--- src/rtl/addf_arbiter.sv ---
// addf_arbiter: shares one combinational single-precision adder (addf) between
// two requesters. A granted operand pair is registered and held on addf for LAT
// cycles. The registered sum is then returned on a valid/ready port together
// with the id of the requester that issued it.
// Build option: define ADDF_ARB_FIXED_PRIO_EN for fixed priority, where port 0
// wins every tie. By default ties are resolved round-robin.

// addf: combinational IEEE-754 single-precision adder with round-to-nearest-even.
// Denormal inputs are flushed to zero, underflowing results become +0, and
// overflowing results saturate to infinity. An exact zero sum is always 32'h0.
module addf (
  input  logic [31:0] a,
  input  logic [31:0] b,
  output logic [31:0] s
);
  logic        a_big;
  logic [31:0] big, sml;
  logic [7:0]  e_big, e_sml, d;
  logic [23:0] m_big, m_sml;
  logic [26:0] x_big, x_sml, x_shift;
  logic        sticky;
  logic [27:0] raw;
  logic [26:0] norm;
  logic [4:0]  lz;
  logic [9:0]  e_res;
  logic [24:0] mant;
  logic        rnd_up;

  // Align the smaller magnitude with guard/round/sticky bits, add or subtract, normalise, then round.
  always_comb begin
    a_big   = (a[30:0] >= b[30:0]);
    big     = a_big ? a : b;
    sml     = a_big ? b : a;
    e_big   = big[30:23];
    e_sml   = sml[30:23];
    m_big   = (e_big != 8'd0) ? {1'b1, big[22:0]} : 24'd0;
    m_sml   = (e_sml != 8'd0) ? {1'b1, sml[22:0]} : 24'd0;
    d       = e_big - e_sml;
    x_big   = {m_big, 3'b000};
    x_shift = 27'd0;
    sticky  = 1'b0;
    if (d >= 8'd27) begin
      sticky = (m_sml != 24'd0);
    end else begin
      x_shift = {m_sml, 3'b000} >> d;
      sticky  = (({m_sml, 3'b000} & ((27'd1 << d) - 27'd1)) != 27'd0);
    end
    x_sml = x_shift | {26'd0, sticky};

    if (big[31] == sml[31]) raw = {1'b0, x_big} + {1'b0, x_sml};
    else                    raw = {1'b0, x_big} - {1'b0, x_sml};

    // Bring the leading one to bit 26; a carry-out needs a single right shift.
    e_res = {2'b00, e_big};
    lz    = 5'd0;
    if (raw[27]) begin
      norm  = raw[27:1] | {26'd0, raw[0]};
      e_res = e_res + 10'd1;
    end else begin
      for (int i = 0; i < 27; i++) begin
        if (raw[i]) lz = 5'(26 - i);
      end
      norm  = raw[26:0] << lz;
      e_res = e_res - {5'd0, lz};
    end

    rnd_up = norm[2] && (norm[1] || norm[0] || norm[3]);
    mant   = {1'b0, norm[26:3]} + {24'd0, rnd_up};
    if (mant[24]) begin
      mant  = mant >> 1;
      e_res = e_res + 10'd1;
    end

    // mant[23] is clear only when the true sum is zero.
    if (!mant[23] || e_res[9] || (e_res == 10'd0)) s = 32'h0;
    else if (e_res >= 10'd255)                      s = {big[31], 8'hFF, 23'd0};
    else                                            s = {big[31], e_res[7:0], mant[22:0]};
  end
endmodule

module addf_arbiter #(
  parameter int LAT = 2
) (
  input  logic        clk,
  input  logic        rst,
  input  logic        in0_valid,
  output logic        in0_ready,
  input  logic [31:0] in0_a,
  input  logic [31:0] in0_b,
  input  logic        in1_valid,
  output logic        in1_ready,
  input  logic [31:0] in1_a,
  input  logic [31:0] in1_b,
  output logic        out_valid,
  input  logic        out_ready,
  output logic [31:0] out_sum,
  output logic        out_id,
  output logic        busy
);
  localparam int CW = (LAT > 1) ? $clog2(LAT) : 1;

  typedef enum logic [1:0] {IDLE, WAIT, HOLD} state_t;

  state_t        state_q;
  logic [31:0]   opa_q, opb_q, out_sum_q;
  logic          id_q, out_valid_q, out_id_q, busy_q;
  logic [CW-1:0] cnt_q;
  logic [1:0]    req_valid, grant;
  logic [31:0]   addf_s;
`ifndef ADDF_ARB_FIXED_PRIO_EN
  logic          last_q;
`endif

  assign req_valid = {in1_valid, in0_valid};
  assign in0_ready = grant[0];
  assign in1_ready = grant[1];
  assign out_valid = out_valid_q;
  assign out_sum   = out_sum_q;
  assign out_id    = out_id_q;
  assign busy      = busy_q;

  // The registered operands are the only thing ever presented to the shared adder.
  addf u_addf (
    .a(opa_q),
    .b(opb_q),
    .s(addf_s)
  );

  // Combinational grant: offered only in IDLE, out of reset, to a requester that is valid.
  always_comb begin
    grant = 2'b00;
    if (!rst && (state_q == IDLE)) begin
`ifdef ADDF_ARB_FIXED_PRIO_EN
      if (req_valid[0])      grant = 2'b01;
      else if (req_valid[1]) grant = 2'b10;
`else
      if (&req_valid) grant = last_q ? 2'b01 : 2'b10;
      else            grant = req_valid;
`endif
    end
  end

  // Capture the granted operands, count down the adder settle time, then hold the result until taken.
  always_ff @(posedge clk or posedge rst) begin
    if (rst) begin
      state_q     <= IDLE;
      opa_q       <= 32'd0;
      opb_q       <= 32'd0;
      id_q        <= 1'b0;
      cnt_q       <= '0;
      out_valid_q <= 1'b0;
      out_sum_q   <= 32'd0;
      out_id_q    <= 1'b0;
      busy_q      <= 1'b0;
`ifndef ADDF_ARB_FIXED_PRIO_EN
      last_q      <= 1'b1;
`endif
    end else begin
      case (state_q)
        IDLE: begin
          if (|grant) begin
            opa_q   <= grant[1] ? in1_a : in0_a;
            opb_q   <= grant[1] ? in1_b : in0_b;
            id_q    <= grant[1];
`ifndef ADDF_ARB_FIXED_PRIO_EN
            last_q  <= grant[1];
`endif
            cnt_q   <= CW'(LAT - 1);
            busy_q  <= 1'b1;
            state_q <= WAIT;
          end
        end
        WAIT: begin
          if (cnt_q == '0) begin
            out_sum_q   <= addf_s;
            out_id_q    <= id_q;
            out_valid_q <= 1'b1;
            state_q     <= HOLD;
          end else begin
            cnt_q <= cnt_q - CW'(1);
          end
        end
        HOLD: begin
          if (out_ready) begin
            out_valid_q <= 1'b0;
            busy_q      <= 1'b0;
            state_q     <= IDLE;
          end
        end
        default: state_q <= IDLE;
      endcase
    end
  end
endmodule
--- config.mk ---
export PLATFORM = ihp-sg13g2
export DESIGN_NAME = addf_arbiter
export DESIGN_NICKNAME = d
export VERILOG_FILES = /design/src/rtl/addf_arbiter.sv
export SDC_FILE = /design/constraint.sdc
export NUM_CORES = 1
export LEC_CHECK = 0
export ABC_AREA = 1
export ABC_CLOCK_PERIOD_IN_PS = 10970
export BUFFER_PORTS_ARGS = -buffer_cell sg13g2_buf_4
export CELL_PAD_IN_SITES_DETAIL_PLACEMENT = 2
export CELL_PAD_IN_SITES_GLOBAL_PLACEMENT = 2
export CORE_MARGIN = 22
export CORE_UTILIZATION = 36
export CTS_BUF_LIST = sg13g2_buf_4 sg13g2_buf_8
export DETAILED_ROUTE_END_ITERATION = 7
export PLACE_DENSITY = 0.86
export SKIP_CTS_REPAIR_TIMING = 1
export SLEW_MARGIN = 20
export SYNTH_ARGS = -nofsm -noshare
export SYNTH_HDL_FRONTEND = slang
export SYNTH_HIERARCHICAL = 1
export SYNTH_SLANG_ARGS = --single-unit
--- constraint.sdc ---
create_clock -name clk -period 10.97 [get_ports clk]
set_input_delay 1.097 -clock clk [delete_from_list [all_inputs] [get_ports clk]]
set_output_delay 1.097 -clock clk [all_outputs]
set_load 0.03 [all_outputs]
==> impl_metrics.ini, run 1 <==
[outcome]
status = finished, violations left
violations = fanout limit

[worst_setup_path]
cp.required_ns = 11.11
slowest_stage = dfrbpq_1
start_kind = flip-flop
crit_arrival_ns = 10.23
worst-setup-path-type = flip-flop to flip-flop
crit_path_end_kind = flip-flop
crit_top_cell = nand2_2
slowest_delay_ns = 0.26
worstPathMaxFanout = 8

[global_routing]
gr-total-overflow = 0
groute.usage.overall_pct = 10.27
antenna_found_initial = 0
grt_first_pass_wirelength_um = 113600
grt_pass1_vias = 16390
grt_max_degree = 17

[final_layout]
multiInputGateArea_mm2 = 0.01612
drive_gt1_share_pct = 14.64
seq_area_mm2 = 0.005095
num-fill-cells = 5022
nets = 2661
antenna_cells = 0
area_growth_pct = 10.51

[synth]
yosysTopAreaCell = dfrbpq_1
synth_top_cell_area_share_pct = 20.88
synth_warnings = 4
synth_ff_type = dfrbpq_1
yosys.area_share.simple_pct = 43.70
synth_comb_area_leader = simple AND/OR/NAND/NOR gates
synth-seq-cells = 104
syn_area_mm2 = 0.02440
avgSynthCellArea_um2 = 10.60
seq_area_frac_synth_pct = 20.88
synth_nets = 2434
synthMuxAreaShare_pct = 3.273
synth.most_common_cell = nand2_1
synth_area_leaders = dfrbpq_1 21%, nand2_1 17%, a21oi_1 7.7%
synthXorXnorAreaFrac_pct = 2.678
ys_types = 38
synthTopCellsByCount = 567 x nand2_1, 268 x inv_1, 254 x nor2_1
syn_inst = 2301
synth_compound_area_share_pct = 16.39

[detailed_routing]
metal4_length_um = 2098
via_per_inst = 6.082
metal2_length_um = 39840
final_antenna_net_count = 0
wl_um = 73080
metal3_wirelength_um = 31140
vias = 15410
drt_pass1_iterations = 5
drt_iter0_markers = 770
drc = 0
wire_per_inst_um = 28.84

[timing]
post-route-period-util_pct = 91.96
drv_fanout = 1
fin_crit_ns = 10.09
maxSlewViolCount = 0
worst_pin_slew_ns = 0.4479
setup_viol = 0
whs_ns = 0.2951
max_freq_mhz = 99.13
maxSlewHeadroom_pct = 82.14
fin_ws_ns = 0.8822
hold_viol = 0
finalClockSkew_ns = 0.01532

[hold_path]
hold_class = flip-flop to flip-flop

[run]
maxCapViolCount = 0

[floorplanning]
io_pins = 170
die_w_um = 304.3
core_area_mm2 = 0.06687
die_y_um = 304.3
rows = 68
taps = 0
start_util_pct = 36.48
die-area_mm2 = 0.09261

[clock_tree]
clock_sinks = 104
cts-root-buf = buf_8
h-tree-depth = 4
numCtsBuffers = 17
clock_latency_ns = 0.26
clock_path_buffers = 2
path_clk_slew_ns = 0.03
cts_tree = built

[placement]
gp_congestion = 0.5660
port_buffers = 169
dp.final_hpwl_um = 62750
post-place-ws_ns = 0.2345
==> worst paths after layout <==
check	slack, ns	cells after the start	from	to
worst max-delay path	0.88	85	opa_q[25]	out_sum[15]
worst min-delay path	0.30	2	opb_q[11]	opb_q[11]
worst max register to register	0.88	85	opa_q[25]	out_sum[15]
worst min register to register	0.30	2	opb_q[11]	opb_q[11]
max in group asynchronous	8.42	7	rst	opa_q[14]
min in group asynchronous	1.24	2	rst	state_q[0]
==> worst max-delay path, delay by kind of cell, from the launching register on <==
kind / cells / cell delay, ns
flops: 1 / 0.26
mux: 1 / 0.13
buf+inv: 18 / 2.46
simple gates: 55 / 5.47
xor+xnor: 2 / 0.43
compound gates: 9 / 1.22
==> cells in the final DEF, fill, tap and decap left out, types with 5 or more instances in the layout <==
cell type	Yosys	routed
nor2_1	254	253
inv_1	268	275
inv_2	15	16
xnor2_1	35	35
a21o_1	15	15
nand2b_2	5	5
xor2_1	10	10
and2_1	22	22
nor3_2	29	29
nor2b_1	67	66
nor4_1	5	5
buf_1	47	152
mux2_1	44	44
a22oi_1	33	33
buf_8	26	17
a21oi_2	11	11
and3_1	5	5
dfrbpq_1	104	104
a21oi_1	206	206
nand4_1	19	19
nand2_2	77	78
a221oi_1	6	6
buf_2	34	7
buf_4	15	173
nand3b_1	6	6
nand2_1	567	566
nand3_1	136	136
nor3_1	17	17
nand2b_1	43	43
o21ai_1	144	144
nor2b_2	6	7
nor2_2	20	21
==> through the flow <==
stage / utilization [%] / instances / cell area [um^2] / TNS, ns
floorplan: - / 2301 / 24400 / 0
CTS: 40.01 / 2513 / 26750 / 0
finish: 40.32 / 2534 / 26960 / 0
global placement: 39.34 / 2488 / 26310 / 0
global route: 40.32 / 2534 / 26960 / -2.693
detailed placement: 39.34 / 2488 / 26310 / 0
==> sequential cells by signal, indices dropped and copies added (netlist names) <==
register and cells:
opa_q 32, opb_q 32, out_sum 32, state_q 2, busy 1, cnt_q 1, id_q 1, last_q 1
out_id 1, out_valid 1
==> cell families after synthesis <==
kind of cell              after synthesis
AOI/OAI and AO/OA                     417
xor gates and xnor gates               45
buffers and inverters                 411
DFF                                   104
muxes                                  44
and+or+nand+nor                      1280
==> metal layers <==
layer	share of wire [%]	track usage [%]	vias up
Metal5	0	0	-
Metal3	43	15.63	319
Metal4	2.9	0.1753	0
Metal2	55	26.40	7224
Metal1	-	-	7868
==> final cells by class <==
class | instances | area share, %
clock inverters | 8 | 0.1615
inverters | 287 | 6.010
clock buffers | 17 | 1.487
flip-flops and latches | 104 | 18.90
multi-input cells | 1786 | 59.80
repair buffers | 332 | 13.64
Power of run 1 is left out: the tool's default activity adds up to more than one toggle a clock period on the data nets, which glitch-free logic cannot reach.
==> run 2, diff against run 1 <==
- ABC_CLOCK_PERIOD_IN_PS: 10970 -> 9070
- CORE_UTILIZATION: 36 -> 33
- PLACE_DENSITY: 0.86 -> 0.83
- clock period: 10.97 -> 9.07 ns (I/O delays scaled with it)
==> run 2 against run 1 <==
The run still ends with fanout limit unresolved. Global-route usage down 0.76 points. Design area up 6.4%. Flip-flop and latch count unchanged. Register-to-register slack worse by 0.87 ns. Sequential share of layout area down 0.90 points. Wire length up 9.9%. Via count up 6.4%. Critical path type unchanged.
==> impl_metrics.ini, run 2 (synthesis gave the netlist of run 1 again) <==
[final_layout]
nets = 2819
seq_area_mm2 = 0.005166
layout_common_cells = 541 x nand2_1, 278 x buf_1, 258 x inv_1
antenna_cells = 0
final_common_cell = nand2_1
stdcell_area_mm2 = 0.02870
num-fill-cells = 5400
multiInputGateArea_mm2 = 0.01634
drive_gt1_share_pct = 18.98
area_growth_pct = 17.63
finalNonFillerCells = 2692

[floorplanning]
die_y_um = 315.9
rows = 71
taps = 0
start_util_pct = 33.46
die-area_mm2 = 0.09979
io_pins = 170
core_area_mm2 = 0.07291
die_w_um = 315.9

[hold_path]
hold_class = flip-flop to flip-flop

[worst_setup_path]
crit_top_cell = nand2_2
slowest_stage = nand4_1
worstPathMaxFanout = 8
crit_path_end_kind = flip-flop
worst-setup-path-type = flip-flop to flip-flop
cp.required_ns = 9.21
crit_arrival_ns = 9.19
start_kind = flip-flop
slowest_delay_ns = 0.22

[detailed_routing]
metal2_length_um = 44310
metal4_length_um = 2621
top_layer_used = Metal5
drt_pass1_iterations = 5
drc = 0
final_antenna_net_count = 0
drt_iter0_markers = 930
via_per_inst = 6.093
wl_um = 80320
metal3_wirelength_um = 33370
wire_per_inst_um = 29.83
vias = 16400

[run]
maxCapViolCount = 0

[clock_tree]
clock_latency_ns = 0.26
cts-root-buf = buf_8
clock_sinks = 104
cts_tree = built
h-tree-depth = 4
clock_path_buffers = 2
path_clk_slew_ns = 0.03
numCtsBuffers = 17

[global_routing]
grt_first_pass_wirelength_um = 112900
antenna_found_initial = 0
groute.usage.overall_pct = 9.510
grt_pass1_vias = 16580
grt_max_degree = 17
gr-total-overflow = 0

[placement]
dp.final_hpwl_um = 62930
post_dp_cell_area_mm2 = 0.02654
gp_congestion = 0.5641
port_buffers = 169
dpl.cell_count = 2517

[outcome]
status = finished, violations left
violations = fanout limit

[timing]
worst_pin_slew_ns = 0.4586
post-route-period-util_pct = 99.82
maxSlewHeadroom_pct = 81.71
finalClockSkew_ns = 0.01289
hold_viol = 0
fin_crit_ns = 9.053
drv_fanout = 1
maxSlewViolCount = 0
rsz0062_at_grt = yes
setup_viol = 0
max_freq_mhz = 110.5
run 2: path summary, 6_finish.rpt:
check | startpoint | endpoint | slack, ns | cells after the start
hold / removal | opb_q[12] | opb_q[12] | 0.30 | 2
hold reg to reg | opb_q[12] | opb_q[12] | 0.30 | 2
max in group asynchronous | rst | opa_q[10] | 7.01 | 6
setup reg to reg | opa_q[14] | out_sum[16] | 0.02 | 91
setup / recovery | opa_q[14] | out_sum[16] | 0.02 | 91
min in group asynchronous | rst | opa_q[21] | 1.00 | 2
run 2: per-stage QoR:
| step | util (%) | hold WS (ns) | worst slack (ns) | TNS [ns] |
|---|---|---|---|---|
| after floorplan | - | 0.2701 | 1.441 | 0 |
| after global routing | 39.36 | 0.3244 | -0.7638 | -23.10 |
| final | 39.36 | 0.3025 | 0.01677 | 0 |
| after detailed placement | 36.41 | 0.2917 | -0.5042 | -13.51 |
| after global placement | 36.41 | 0.2850 | -0.01794 | -0.01794 |
| after CTS | 37.02 | 0.3041 | -0.5586 | -15.03 |
run 2: layout make-up:
class                           count  area share (%)
Timing Repair Buffer              490           17.70
Sequential cell                   104           18.00
Inverter                          287           5.804
Multi-Input combinational cell   1786           56.95
Clock inverter                      8          0.1517
Clock buffer                       17           1.397
run 2: routing by layer:
metal,up-vias,track usage (%)
Metal4,2,0.06900
Metal2,7872,23.92
Metal1,8184,-
Metal3,344,14.97
Metal5,-,0
run 2: critical path, delay by kind of cell, from the launching register on:
family                    cells  cell delay [ns]
and+or+nand+nor              66             5.99
buffers and inverters        14             1.36
AOI/OAI and AO/OA             7             0.81
xor gates and xnor gates      3             0.43
DFF                           1             0.20
muxes                         1             0.13
Power of run 2 is left out for the same reason.
==> run 3, diff against run 2 <==
- RECOVER_POWER: unset -> 50
==> run 3 against run 2 <==
The run ends with fanout limit, setup timing unresolved. Design area shrank 0.93%. Hold slack hardly changed. Via count rose by 0.15%. Die area is the same. Flip-flop and latch count did not move. Critical path depth fell by 1. Core utilization down 0.37 points. First-iteration DRC count up 0.43%. Final cell count did not move. Non-clock buffer count is the same. Maximum frequency decreased by 0.32%. Clock skew is essentially flat.
==> impl_metrics.ini, run 3 (synthesis gave the netlist of run 1 again) <==
[placement]
port_buffers = 169
gp_congestion = 0.5641
dp.final_hpwl_um = 62930

[timing]
drv_fanout = 1
worst_pin_slew_ns = 0.4552
max_freq_mhz = 110.1
whs_ns = 0.3025
hold_viol = 0
fin_crit_ns = 9.082
maxSlewHeadroom_pct = 81.85
maxSlewViolCount = 0
post-route-period-util_pct = 100.1
finalClockSkew_ns = 0.01256
setup_viol = 4
rsz0062_at_grt = yes
fin_setup_tns_ns = -0.02711
fin_ws_ns = -0.01230

[worst_setup_path]
critical_path.top_delay_family = simple AND/OR/NAND/NOR gates
slowest_stage = dfrbpq_2
crit_arrival_ns = 9.23
worstPathMaxFanout = 8
start_kind = flip-flop
cp.required_ns = 9.21
slowest_delay_ns = 0.22
worst-setup-path-type = flip-flop to flip-flop
crit_top_cell = nand2_2
crit_buf_inv = 13
crit_path_end_kind = flip-flop

[detailed_routing]
wire_per_inst_um = 29.84
vias = 16430
via_per_inst = 6.102
wl_um = 80340
final_antenna_net_count = 0
drc = 0
drt_pass1_iterations = 5
drt_iter0_markers = 934

[run]
maxCapViolCount = 0

[floorplanning]
core_area_mm2 = 0.07291
io_pins = 170
taps = 0
die_w_um = 315.9
start_util_pct = 33.46
die_y_um = 315.9
die-area_mm2 = 0.09979
rows = 71

[clock_tree]
clock_path_buffers = 2
cts_tree = built
cts-root-buf = buf_8
h-tree-depth = 4
clock_latency_ns = 0.26
path_clk_slew_ns = 0.03
clock_sinks = 104
numCtsBuffers = 17

[global_routing]
gr-total-overflow = 0
grt_first_pass_wirelength_um = 112900
grt_pass1_vias = 16580
antenna_found_initial = 0
grt_max_degree = 17
groute.usage.overall_pct = 9.510

[final_layout]
antenna_cells = 0
nets = 2819
num-fill-cells = 5429
layout_common_cells = 542 x nand2_1, 313 x buf_1, 259 x inv_1
area_growth_pct = 16.54
drive_gt1_share_pct = 17.50
final_common_cell = nand2_1

[outcome]
status = finished, violations left
violations = fanout limit, setup timing

[hold_path]
hold_class = flip-flop to flip-flop
-- run 3: worst paths after layout --
path                       startpoint          to  depth (start not counted)  slack, ns
min in group asynchronous         rst   opa_q[21]                          2       1.15
max in group asynchronous         rst   opa_q[12]                          6       6.86
max reg2reg                 opb_q[14]  out_sum[7]                         90      -0.01
max                         opb_q[14]  out_sum[7]                         90      -0.01
min                         opb_q[12]   opb_q[12]                          2       0.30
min reg2reg                 opb_q[12]   opb_q[12]                          2       0.30
-- run 3: area by class of cell --
| type | count | area, um^2 | share of cell area (%) |
|---|---|---|---|
| multi-input cells | 1786 | 16330 | 57.45 |
| flip-flops and latches | 104 | 5166 | 18.17 |
| repair buffers | 490 | 4824 | 16.97 |
| inverters | 287 | 1664 | 5.852 |
| clock buffers | 17 | 401.0 | 1.410 |
| clock inverters | 8 | 43.55 | 0.1532 |
-- run 3: tightest hold or removal path: cells and delay by family (launching register included) --
kind / cells / cell delay [ns]
AND/OR/NAND/NOR: 2 / 0.09
flip-flops: 1 / 0.18
-- run 3: layer usage --
metal	up-vias	global-route usage [%]	wire length, um
Metal4	0	0.06900	2670
Metal2	7889	23.92	44220
Metal1	8185	-	-
Metal5	-	0	0
Metal3	352	14.97	33450
-- run 3: through the flow --
stage	setup WS [ns]	utilization (%)	area [um^2]	cells
after CTS	-0.5586	37.02	26990	2542
after detailed placement	-0.5042	36.41	26540	2517
after global routing	-0.7637	38.99	28430	2692
after floorplan	1.441	-	24400	2301
final	-0.01230	38.99	28430	2692
after global placement	-0.01794	36.41	26540	2517
Power of run 3 is left out for the same reason.
